## src/rtl/vga_scene_scanner_if.sv

```systemverilog
// Scene read bus between the VGA scanner (master) and the game logic (slave).
// The master presents a board cell; the slave answers combinationally with
// occupancy of the committed matrix and the falling block, plus the
// next-block shape for the preview window.
interface vga_scene_scanner_if #(
    parameter int width_p  = 10,
    parameter int height_p = 20
);
    localparam int x_w_lp = (width_p  > 1) ? $clog2(width_p)  : 1;
    localparam int y_w_lp = (height_p > 1) ? $clog2(height_p) : 1;

    logic [x_w_lp-1:0] dis_logic_x;
    logic [y_w_lp-1:0] dis_logic_y;
    logic              dis_logic_mm;
    logic              dis_logic_cm;
    logic [3:0][3:0]   dis_logic_next_block;

    modport master (
        output dis_logic_x,
        output dis_logic_y,
        input  dis_logic_mm,
        input  dis_logic_cm,
        input  dis_logic_next_block
    );

    modport slave (
        input  dis_logic_x,
        input  dis_logic_y,
        output dis_logic_mm,
        output dis_logic_cm,
        output dis_logic_next_block
    );
endinterface

```

## src/rtl/vga_scene_scanner.sv

```systemverilog
// VGA raster generator and scene reader. Counters walk the raster, stage 1
// decodes the pixel position into board/border/preview regions and presents
// the board cell to the game logic, stage 2 picks the colour from the
// returned cell data and registers it together with the syncs, so every
// output lags the counters by exactly two cycles.
module vga_scene_scanner #(
    parameter int width_p      = 10,
    parameter int height_p     = 20,
    parameter int cell_shift_p = 4,
    parameter int h_visible_p  = 640,
    parameter int h_front_p    = 16,
    parameter int h_sync_p     = 96,
    parameter int h_back_p     = 48,
    parameter int v_visible_p  = 480,
    parameter int v_front_p    = 10,
    parameter int v_sync_p     = 2,
    parameter int v_back_p     = 33,
    parameter int board_x0_p   = 240,
    parameter int board_y0_p   = 80,
    parameter int preview_x0_p = 480,
    parameter int preview_y0_p = 80
) (
    input  logic                clk_i,
    input  logic                reset_i,
    vga_scene_scanner_if.master scene,
    output logic                hsync_o,
    output logic                vsync_o,
    output logic [11:0]         rgb_o,
    output logic                active_o,
    output logic                frame_start_o
);

    localparam int h_total_lp = h_visible_p + h_front_p + h_sync_p + h_back_p;
    localparam int v_total_lp = v_visible_p + v_front_p + v_sync_p + v_back_p;
    localparam int h_w_lp     = $clog2(h_total_lp);
    localparam int v_w_lp     = $clog2(v_total_lp);
    localparam int x_w_lp     = (width_p  > 1) ? $clog2(width_p)  : 1;
    localparam int y_w_lp     = (height_p > 1) ? $clog2(height_p) : 1;
    localparam int cell_lp    = 1 << cell_shift_p;
    localparam int board_w_lp = width_p  << cell_shift_p;
    localparam int board_h_lp = height_p << cell_shift_p;
    localparam int prev_sz_lp = 4 << cell_shift_p;

    localparam logic [h_w_lp-1:0] h_last_lp      = h_w_lp'(h_total_lp - 1);
    localparam logic [v_w_lp-1:0] v_last_lp      = v_w_lp'(v_total_lp - 1);
    localparam logic [h_w_lp-1:0] h_vis_lp       = h_w_lp'(h_visible_p);
    localparam logic [v_w_lp-1:0] v_vis_lp       = v_w_lp'(v_visible_p);
    localparam logic [h_w_lp-1:0] hs_lo_lp       = h_w_lp'(h_visible_p + h_front_p);
    localparam logic [h_w_lp-1:0] hs_hi_lp       = h_w_lp'(h_visible_p + h_front_p + h_sync_p);
    localparam logic [v_w_lp-1:0] vs_lo_lp       = v_w_lp'(v_visible_p + v_front_p);
    localparam logic [v_w_lp-1:0] vs_hi_lp       = v_w_lp'(v_visible_p + v_front_p + v_sync_p);
    localparam logic [h_w_lp-1:0] board_x_lo_lp  = h_w_lp'(board_x0_p);
    localparam logic [h_w_lp-1:0] board_x_hi_lp  = h_w_lp'(board_x0_p + board_w_lp);
    localparam logic [v_w_lp-1:0] board_y_lo_lp  = v_w_lp'(board_y0_p);
    localparam logic [v_w_lp-1:0] board_y_hi_lp  = v_w_lp'(board_y0_p + board_h_lp);
    localparam logic [h_w_lp-1:0] border_x_lo_lp = h_w_lp'(board_x0_p - cell_lp);
    localparam logic [h_w_lp-1:0] border_x_hi_lp = h_w_lp'(board_x0_p + board_w_lp + cell_lp);
    localparam logic [v_w_lp-1:0] border_y_lo_lp = v_w_lp'(board_y0_p - cell_lp);
    localparam logic [v_w_lp-1:0] border_y_hi_lp = v_w_lp'(board_y0_p + board_h_lp + cell_lp);
    localparam logic [h_w_lp-1:0] prev_x_lo_lp   = h_w_lp'(preview_x0_p);
    localparam logic [h_w_lp-1:0] prev_x_hi_lp   = h_w_lp'(preview_x0_p + prev_sz_lp);
    localparam logic [v_w_lp-1:0] prev_y_lo_lp   = v_w_lp'(preview_y0_p);
    localparam logic [v_w_lp-1:0] prev_y_hi_lp   = v_w_lp'(preview_y0_p + prev_sz_lp);

    localparam bit overlap_lp =
        (preview_x0_p < board_x0_p + board_w_lp) && (board_x0_p < preview_x0_p + prev_sz_lp) &&
        (preview_y0_p < board_y0_p + board_h_lp) && (board_y0_p < preview_y0_p + prev_sz_lp);

    if (overlap_lp) begin : g_overlap_check
        $error("vga_scene_scanner: preview square overlaps the board rectangle");
    end

    logic [h_w_lp-1:0] h_cnt;
    logic [v_w_lp-1:0] v_cnt;

    logic [h_w_lp-1:0] h_rel_board;
    logic [v_w_lp-1:0] v_rel_board;
    logic [h_w_lp-1:0] h_rel_prev;
    logic [v_w_lp-1:0] v_rel_prev;
    logic              vis_c;
    logic              in_board_c;
    logic              in_border_box_c;
    logic              in_preview_c;
    logic              hsync_raw_c;
    logic              vsync_raw_c;
    logic              origin_c;

    logic              vis_q;
    logic              in_board_q;
    logic              in_border_q;
    logic              in_preview_q;
    logic [1:0]        prev_row_q;
    logic [1:0]        prev_col_q;
    logic              hsync_raw_q;
    logic              vsync_raw_q;
    logic              origin_q;

    // Raster counters: h wraps every line, v advances on each h wrap.
    always_ff @(posedge clk_i) begin
        if (reset_i) begin
            h_cnt <= '0;
            v_cnt <= '0;
        end else if (h_cnt == h_last_lp) begin
            h_cnt <= '0;
            if (v_cnt == v_last_lp) begin
                v_cnt <= '0;
            end else begin
                v_cnt <= v_cnt + 1'b1;
            end
        end else begin
            h_cnt <= h_cnt + 1'b1;
        end
    end

    assign h_rel_board = h_cnt - board_x_lo_lp;
    assign v_rel_board = v_cnt - board_y_lo_lp;
    assign h_rel_prev  = h_cnt - prev_x_lo_lp;
    assign v_rel_prev  = v_cnt - prev_y_lo_lp;

    assign vis_c       = (h_cnt < h_vis_lp) && (v_cnt < v_vis_lp);
    assign in_board_c  = (h_cnt >= board_x_lo_lp) && (h_cnt < board_x_hi_lp) &&
                         (v_cnt >= board_y_lo_lp) && (v_cnt < board_y_hi_lp);
    assign in_border_box_c = (h_cnt >= border_x_lo_lp) && (h_cnt < border_x_hi_lp) &&
                             (v_cnt >= border_y_lo_lp) && (v_cnt < border_y_hi_lp);
    assign in_preview_c = (h_cnt >= prev_x_lo_lp) && (h_cnt < prev_x_hi_lp) &&
                          (v_cnt >= prev_y_lo_lp) && (v_cnt < prev_y_hi_lp);
    assign hsync_raw_c = (h_cnt >= hs_lo_lp) && (h_cnt < hs_hi_lp);
    assign vsync_raw_c = (v_cnt >= vs_lo_lp) && (v_cnt < vs_hi_lp);
    assign origin_c    = (h_cnt == '0) && (v_cnt == '0);

    // Stage 1: register region flags and present the board cell (0 outside the board).
    always_ff @(posedge clk_i) begin
        if (reset_i) begin
            vis_q             <= 1'b0;
            in_board_q        <= 1'b0;
            in_border_q       <= 1'b0;
            in_preview_q      <= 1'b0;
            prev_row_q        <= '0;
            prev_col_q        <= '0;
            hsync_raw_q       <= 1'b0;
            vsync_raw_q       <= 1'b0;
            origin_q          <= 1'b0;
            scene.dis_logic_x <= '0;
            scene.dis_logic_y <= '0;
        end else begin
            vis_q        <= vis_c;
            in_board_q   <= in_board_c;
            in_border_q  <= in_border_box_c && !in_board_c;
            in_preview_q <= in_preview_c;
            prev_row_q   <= in_preview_c ? 2'(v_rel_prev >> cell_shift_p) : 2'b00;
            prev_col_q   <= in_preview_c ? 2'(h_rel_prev >> cell_shift_p) : 2'b00;
            hsync_raw_q  <= hsync_raw_c;
            vsync_raw_q  <= vsync_raw_c;
            origin_q     <= origin_c;
            if (in_board_c) begin
                scene.dis_logic_x <= x_w_lp'(h_rel_board >> cell_shift_p);
                scene.dis_logic_y <= y_w_lp'(v_rel_board >> cell_shift_p);
            end else begin
                scene.dis_logic_x <= '0;
                scene.dis_logic_y <= '0;
            end
        end
    end

    // Stage 2: choose the pixel colour by region priority and align the syncs with it.
    always_ff @(posedge clk_i) begin
        if (reset_i) begin
            rgb_o         <= 12'h000;
            active_o      <= 1'b0;
            frame_start_o <= 1'b0;
            hsync_o       <= 1'b1;
            vsync_o       <= 1'b1;
        end else begin
            hsync_o       <= ~hsync_raw_q;
            vsync_o       <= ~vsync_raw_q;
            active_o      <= vis_q;
            frame_start_o <= origin_q;
            if (!vis_q) begin
                rgb_o <= 12'h000;
            end else if (in_board_q && scene.dis_logic_cm) begin
                rgb_o <= 12'hF00;
            end else if (in_board_q && scene.dis_logic_mm) begin
                rgb_o <= 12'hFFF;
            end else if (in_board_q) begin
                rgb_o <= 12'h111;
            end else if (in_border_q) begin
                rgb_o <= 12'h888;
            end else if (in_preview_q && scene.dis_logic_next_block[prev_row_q][prev_col_q]) begin
                rgb_o <= 12'h0F0;
            end else begin
                rgb_o <= 12'h000;
            end
        end
    end

endmodule

```

## src/flat_wrapper.sv

```systemverilog
// flat-port wrapper written by rule: the top's interface ports become plain ports
module vga_scene_scanner_flat 
#(
    parameter int width_p      = 10,
    parameter int height_p     = 20,
    parameter int cell_shift_p = 4,
    parameter int h_visible_p  = 640,
    parameter int h_front_p    = 16,
    parameter int h_sync_p     = 96,
    parameter int h_back_p     = 48,
    parameter int v_visible_p  = 480,
    parameter int v_front_p    = 10,
    parameter int v_sync_p     = 2,
    parameter int v_back_p     = 33,
    parameter int board_x0_p   = 240,
    parameter int board_y0_p   = 80,
    parameter int preview_x0_p = 480,
    parameter int preview_y0_p = 80
)
  (clk_i, reset_i, hsync_o, vsync_o, rgb_o, active_o, frame_start_o, scene_dis_logic_x, scene_dis_logic_y, scene_dis_logic_mm, scene_dis_logic_cm, scene_dis_logic_next_block);
  vga_scene_scanner_if #(.width_p(width_p), .height_p(height_p)) scene_i ();
  input  logic clk_i;
  input  logic reset_i;
  output logic hsync_o;
  output logic vsync_o;
  output logic [11:0] rgb_o;
  output logic active_o;
  output logic frame_start_o;
  output wire logic [$bits(scene_i.dis_logic_x)-1:0] scene_dis_logic_x;
  output wire logic [$bits(scene_i.dis_logic_y)-1:0] scene_dis_logic_y;
  input wire logic [$bits(scene_i.dis_logic_mm)-1:0] scene_dis_logic_mm;
  input wire logic [$bits(scene_i.dis_logic_cm)-1:0] scene_dis_logic_cm;
  input wire logic [$bits(scene_i.dis_logic_next_block)-1:0] scene_dis_logic_next_block;
  assign scene_dis_logic_x = scene_i.dis_logic_x;
  assign scene_dis_logic_y = scene_i.dis_logic_y;
  assign scene_i.dis_logic_mm = scene_dis_logic_mm;
  assign scene_i.dis_logic_cm = scene_dis_logic_cm;
  assign scene_i.dis_logic_next_block = scene_dis_logic_next_block;
  vga_scene_scanner #(.width_p(width_p), .height_p(height_p), .cell_shift_p(cell_shift_p), .h_visible_p(h_visible_p), .h_front_p(h_front_p), .h_sync_p(h_sync_p), .h_back_p(h_back_p), .v_visible_p(v_visible_p), .v_front_p(v_front_p), .v_sync_p(v_sync_p), .v_back_p(v_back_p), .board_x0_p(board_x0_p), .board_y0_p(board_y0_p), .preview_x0_p(preview_x0_p), .preview_y0_p(preview_y0_p)) u_core (.clk_i(clk_i), .reset_i(reset_i), .scene(scene_i), .hsync_o(hsync_o), .vsync_o(vsync_o), .rgb_o(rgb_o), .active_o(active_o), .frame_start_o(frame_start_o));
endmodule
```

## config.mk

```make
export PLATFORM = asap7
export DESIGN_NAME = vga_scene_scanner_flat
export DESIGN_NICKNAME = d
export VERILOG_FILES = /design/src/rtl/vga_scene_scanner_if.sv /design/src/rtl/vga_scene_scanner.sv /design/src/flat_wrapper.sv
export SDC_FILE = /design/constraint.sdc
export NUM_CORES = 1
export LEC_CHECK = 0
export BUFFER_PORTS_ARGS = -buffer_cell BUFx2_ASAP7_75t_R
export CAP_MARGIN = 20
export CORE_UTILIZATION = 40
export CORNER = BC
export CTS_CLUSTER_SIZE = 40
export DETAILED_ROUTE_END_ITERATION = 8
export PLACE_DENSITY_LB_ADDON = 0.25
export SYNTH_ARGS = -nofsm -noshare
export SYNTH_HDL_FRONTEND = slang
export SYNTH_SLANG_ARGS = --single-unit
export TNS_END_PERCENT = 100
```

## constraint.sdc

```tcl
# times in ps, capacitances in fF
create_clock -name clk_i -period 290 [get_ports clk_i]
set_input_delay 14.5 -clock clk_i [delete_from_list [all_inputs] [get_ports clk_i]]
set_output_delay 14.5 -clock clk_i [all_outputs]
set_load 5 [all_outputs]
```

==> reports/metrics.yaml, run 1 <==
syn_nets: 308
cts_max_level: 2
final_layout_size_suffix_gt1_share_pct: 37.2
fp.dieArea_um2: 133
synthCells: 288
synth_seq_cells: 53
rrSetupSlack_ps: 38
grt.total_usage_pct: 5.25
rsz0062_at_grt: "no"
clk_latency_ps: 44
finalNetCount: 352
cp.required_ps: 327
finClkSkew_ps: 4.50
yosysTopAreaCell: "DFFHQNx1"
yosys.area_share.simple_pct: 28.3
p_seq_share_pct: 53.3
synthTopCellsByCount: "INVx1, DFFHQNx1, AND2x2"
pre_cts_ws_ps: 40.5
die_h_um: 11.5
cp-end-kind: "register"
yosysWarnings: 1
synth_area_um2: 36.2
cts_buffers: 5
cts.sinks: 53
synth_cell_types: 34
cts_root_buffer: "BUFx2"
synth.avg_cell_area_um2: 0.126
wirelength_um: 567
ys.flop_type: "DFFHQNx1"
reg2reg_from: "u_core.h_cnt[0]"
grt_pass1_vias: 2156
final_hold_viol_count: 0
async_reset_ff_share_pct: 0
seq_area_frac_synth_pct: 42.7
crit_arrival_ps: 289
ff2ff_path_depth: 5
design.core.area_um2: 86.8
io_pins: 45
via_per_inst: 5.95
initial_core_util_pct: 41.8
powerDensity_mw_per_mm2: 12400
yosys.area.top_type_share_pct: 42.7
vdd_ir_drop_max_mv: 4.29
cts_buffer_depth: 2
finalInstanceArea_um2: 42.4
clkPwrFrac_pct: 41.8
fin_setup_tns_ps: 0
p_int_mw: 0.412
crit_end: "u_core.v_cnt[7]"
std_cell_rows: 34
drtAntennaViolNets: 0
synth_comb_area_leader: "simple AND/OR/NAND/NOR gates"
power.leakage_nw: 26.9
relSlewSlack_pct: 70.2
place_area_um2: 40.3
setup.worst_path.start: "u_core.h_cnt[0]"
total_power_mw: 0.525
cts_tree: "done"
setup_ws_ps: 37.8
post_drt_wl_per_cell_um: 1.41
synth_compound_area_share_pct: 12.4
synth_most_common_cell: "INVx1"
clk_pin_slew_ps: 38
n_fill_cell: 444
p_switching_mw: 0.113
synthToLayoutAreaGrowth_pct: 16.9
post-route-period-util_pct: 87.0
hold_class: "in -> reg"
status: "finished, final reports clean"
path_class: "reg -> reg"
antenna-diode-count: 0
die_w_um: 11.5
finalWeightedCongestion: 0.493
drv_slew: 0
r2r_end: "u_core.v_cnt[7]"
vias: 2385
fmax_ghz: 3.96
synth_area_leaders: "DFFHQNx1, INVx1, AND2x2"
dp_hpwl_um: 428
synth-adder-area-share_pct: 0
drt_pass1_iterations: 2
synthXorXnorAreaFrac_pct: 5.75
setup_viol: 0
cp-start-kind: "register"
cp_max_fo: 15
grt_pass1_wl_um: 943
grt_max_degree: 19
cap_viol_max_count: 0
combinationalPowerShare_pct: 4.9
drt_iter0_drc: 62
drcViolationCount: 0
swShare_pct: 21.5
tightestPinTransition_ps: 95.3
port-buffer-count: 44
grt.overflow.total: 0
fin_crit_ps: 252
registers in the layout, summed over array words and instances, names as in the netlist:
register,cells
u_core.in_preview_q,1
u_core.v_cnt,10
u_core.frame_start_o,1
u_core.vsync_raw_q,1
u_core.scene.dis_logic_x,4
u_core.in_board_q,1
u_core.origin_q,1
u_core.vsync_o,1
u_core.h_cnt,10
u_core.in_border_q,1
u_core.vis_q,1
u_core.hsync_o,1
u_core.scene.dis_logic_y,5
u_core.hsync_raw_q,1
u_core.active_o,1
u_core.prev_row_q,2
u_core.rgb_o,9
u_core.prev_col_q,2
what timing repair did:
action | in CTS | in global routing
gates resized for setup | 0 | 0
hold buffers | 6 | 0
endpoints found under the hold margin | 12 | 0
setup buffers | 0 | 0
worst min-delay path by stage:
stage | slack [ps] | depth (start not counted) | endpoint | from
2_1_floorplan | 18 | 1 | u_core.rgb_o[2] | scene_dis_logic_mm
3_3_place_gp | 33 | 1 | u_core.frame_start_o | u_core.origin_q
3_5_place_dp | 34 | 1 | u_core.frame_start_o | u_core.origin_q
4_1_cts | 2 | 4 | u_core.rgb_o[4] | scene_dis_logic_cm
5_1_grt | 2 | 3 | u_core.hsync_o | reset_i
6_report | 3 | 4 | u_core.rgb_o[4] | scene_dis_logic_cm
kinds of logic (layout without fill, tap and decap cells):
| kind of cell | after synthesis | in the layout |
|---|---|---|
| compound gates | 40 | 40 |
| xor+xnor | 13 | 13 |
| buf+inv | 73 | 118 |
| flops | 53 | 53 |
| simple gates | 109 | 109 |
stage by stage:
stage / instances / hold slack (ps) / utilization (%)
2_1_floorplan: 288 / 18.3 / -
3_3_place_gp: 387 / 33.3 / 46.5
3_5_place_dp: 387 / 33.6 / 46.5
4_1_cts: 401 / 1.71 / 48.8
5_1_grt: 401 / 2.09 / 48.8
6_report: 401 / 2.80 / 48.8
worst max-delay path, cell delays in order, from the launching register on:
cell,delay [ps]
DFFHQNx1,56
OR5x2,48
OR5x2,60
OR5x1,41
XNOR2x2,23
AND2x4,13
power groups by stage:
stage	logic, mW	registers, mW	clock network, mW
after global placement	0.0240	0.290	0
after floorplan	0.0154	0.290	0
final	0.0257	0.280	0.220
after detailed placement	0.0240	0.290	0
after CTS	0.0260	0.280	0.222
after global routing	0.0269	0.280	0.229
layer usage:
layer	share of wire, %	vias up	wire (µm)	track usage (%)
M7	0	-	0	0
M6	0	0	0	0
M5	1.9	0	11	1.17
M4	6.5	16	37	1.70
M3	48	98	270	10.4
M2	44	1247	248	12.2
M1	-	1024	-	-
cell usage in the layout, fill, tap and decap left out, types with 2 or more instances in the layout:
master    instances
AND5x1            5
XNOR2x2           7
AO21x1           12
OR5x2             2
BUFx3             6
INVx1            54
AND4x1            5
AND3x1           17
OAI21x1           6
AND2x2           24
NOR2x1           14
BUFx2            55
XOR2x2            6
NAND2x1          12
AOI21x1           4
OR3x1            10
BUFx24            2
OR2x2             3
OR4x1             9
OA21x2            8
OR5x1             3
OA211x2           3
DFFHQNx1         53
area by class of cell:
type | count | area, µm² | share of cell area, %
Multi-Input combinational cell | 162 | 16.8 | 39.7
Sequential cell | 53 | 15.5 | 36.5
Timing Repair Buffer | 56 | 4.17 | 9.84
Inverter | 54 | 2.36 | 5.57
Tap cell | 68 | 1.98 | 4.68
Clock buffer | 7 | 1.24 | 2.92
Clock inverter | 1 | 0.350 | 0.826
Power figures use the tool's default switching activity.
==> run 2, diff against run 1 <==
CORE_UTILIZATION = 50   (was 40)
==> reports/metrics.yaml, run 2 (synthesis results as in run 1) <==
relSlewSlack_pct: 69.6  # was 70.2%
cap_viol_max_count: 0  # unchanged
fin_crit_ps: 252  # about the same
n_fill_cell: 370  # was 444
seqCellArea_um2: 15.5  # unchanged
slowest_delay_ps: 60  # about the same
top_regs: "u_core.h_cnt: 10 flops, u_core.v_cnt: 10 flops, u_core.rgb_o: 9 flops"  # unchanged
dp_hpwl_um: 402  # was 428 µm
std_cell_rows: 31  # was 34
cts-resized-gates: 0  # unchanged
fp.dieArea_um2: 111  # was 133 µm²
wl_m2_um: 230  # was 248 µm
multi_input_area_um2: 16.8  # unchanged
final_hold_viol_count: 0  # unchanged
wl_m4_um: 36  # was 37 µm
via_per_inst: 5.84  # was 5.95
grt.total_usage_pct: 6.31  # was 5.25%
finalNetCount: 353  # was 352
crit_chain: "OR5x2, OR5x2, OR5x1, XNOR2x2, AND2x4"  # unchanged
reg2reg_from: "u_core.h_cnt[0]"  # unchanged
cts_buffer_depth: 2  # unchanged
cp_max_fo: 15  # unchanged
grt.overflow.total: 0  # unchanged
rrSetupSlack_ps: 38  # about the same
dp.cells: 380  # was 387
power.leakage_nw: 27.0  # was 26.9 nW
final-instance-count-excl-fill: 396  # was 401
rsz0062_at_grt: "no"  # unchanged
tightestPinTransition_ps: 97.3  # was 95.3 ps
fmax_ghz: 3.97  # was 3.96 GHz
io_pins: 45  # unchanged
drt_iter0_drc: 58  # was 62
finalWeightedCongestion: 0.506  # was 0.493
clk_latency_ps: 45  # was 44 ps
post_drt_wl_per_cell_um: 1.38  # was 1.41 µm
cts.sinks: 53  # unchanged
finClkSkew_ps: 5.72  # was 4.50 ps
dr_wl_m3_um: 264  # was 270 µm
cts_buffers: 5  # unchanged
min_path_cells: 3  # was 4
clk_pin_slew_ps: 39  # was 38 ps
antenna-diode-count: 0  # unchanged
worstHoldEndpoint: "u_core.vsync_o"  # was u_core.rgb_o[4]
status: "finished, final reports clean"  # unchanged
final_layout_size_suffix_gt1_share_pct: 37.4  # was 37.2%
crit_arrival_ps: 288  # was 289 ps
setup_viol: 0  # unchanged
cts_tree: "done"  # unchanged
cp.required_ps: 326  # was 327 ps
design.core.area_um2: 71.0  # was 86.8 µm²
wirelength_um: 547  # was 567 µm
port-buffer-count: 44  # unchanged
r2r_end: "u_core.v_cnt[7]"  # unchanged
synthToLayoutAreaGrowth_pct: 16.6  # was 16.9%
initial_core_util_pct: 51.1  # was 41.8%
grt_pass1_vias: 2217  # was 2,156
drv_slew: 0  # unchanged
min_from: "reset_i"  # was scene_dis_logic_cm
drcViolationCount: 0  # unchanged
final_common_cell: "BUFx2"  # unchanged
hold_class: "in -> reg"  # unchanged
drt_pass1_iterations: 2  # unchanged
cts_root_buffer: "BUFx2"  # unchanged
cp-end-kind: "register"  # unchanged
powerDensity_mw_per_mm2: 12400  # about the same
vdd_ir_drop_max_mv: 3.40  # was 4.29 mV
grt_max_degree: 19  # unchanged
vias: 2312  # was 2,385
path_class: "reg -> reg"  # unchanged
cp-start-kind: "register"  # unchanged
grt_pass1_wl_um: 924  # was 943 µm
mostFrequentLayoutCells: "BUFx2, INVx1, DFFHQNx1"  # unchanged
cts_max_level: 2  # unchanged
crit_top_cell: "OR5x2"  # unchanged
fin_setup_tns_ps: 0  # unchanged
ff2ff_path_depth: 5  # unchanged
die_h_um: 10.5  # was 11.5 µm
drtAntennaViolNets: 0  # unchanged
crit_slowest_cell: "OR5x2"  # unchanged
post-route-period-util_pct: 86.9  # was 87.0%
die_w_um: 10.5  # was 11.5 µm
==> run 2: area by class of cell <==
| type | count | share of cell area, % |
|---|---|---|
| Clock buffer | 7 | 2.93 |
| Sequential cell | 53 | 36.6 |
| Multi-Input combinational cell | 162 | 39.8 |
| Inverter | 54 | 5.59 |
| Tap cell | 62 | 4.28 |
| Timing Repair Buffer | 57 | 10.0 |
| Clock inverter | 1 | 0.828 |
==> run 2: power breakdown <==
part           leakage [nW]  internal [mW]  switching [mW]
sequential             8.62          0.277         0.00255
clock                  1.25          0.121          0.0972
combinational          17.1         0.0140          0.0114
total                  27.0          0.412           0.111
==> run 2: worst max path at each step <==
stage	start	to	cells after the start
after floorplan	u_core.h_cnt[4]	u_core.v_cnt[6]	7
after global placement	u_core.h_cnt[0]	u_core.v_cnt[7]	5
after detailed placement	u_core.h_cnt[0]	u_core.v_cnt[7]	5
after CTS	u_core.h_cnt[0]	u_core.v_cnt[7]	5
after global routing	u_core.h_cnt[0]	u_core.v_cnt[7]	5
final	u_core.h_cnt[0]	u_core.v_cnt[7]	5
==> run 2: per-layer routing <==
layer	track usage, %	share of wire (%)
M6	0	0
M3	12.9	48
M5	1.61	2.7
M2	14.2	42
M7	0	0
M4	1.95	6.6
==> run 2: worst max-delay path: cells and delay by family (launching register included) <==
family / cells / cell delay (ps)
XOR/XNOR: 1 / 23
flip-flops: 1 / 55
AND/OR/NAND/NOR: 4 / 162
==> run 2: per-stage QoR <==
step                util, %  area [µm²]  power [mW]  setup WS [ps]  hold slack (ps)
finish                 59.5        42.3       0.523           38.1             4.15
floorplan                 -        36.2       0.305           53.6             18.3
detailed placement     56.5        40.1       0.314           40.4             33.1
global route           59.5        42.3       0.535           33.9             3.53
global placement       56.5        40.1       0.314           43.2             33.2
CTS                    59.5        42.3       0.525           39.7             3.00
==> run 2: repair_timing <==
action / CTS / global route
setup buffers: 0 / 0
hold buffers: 8 / 0
hold endpoints to repair: 11 / 0
endpoints found under the setup margin: 0 / 0
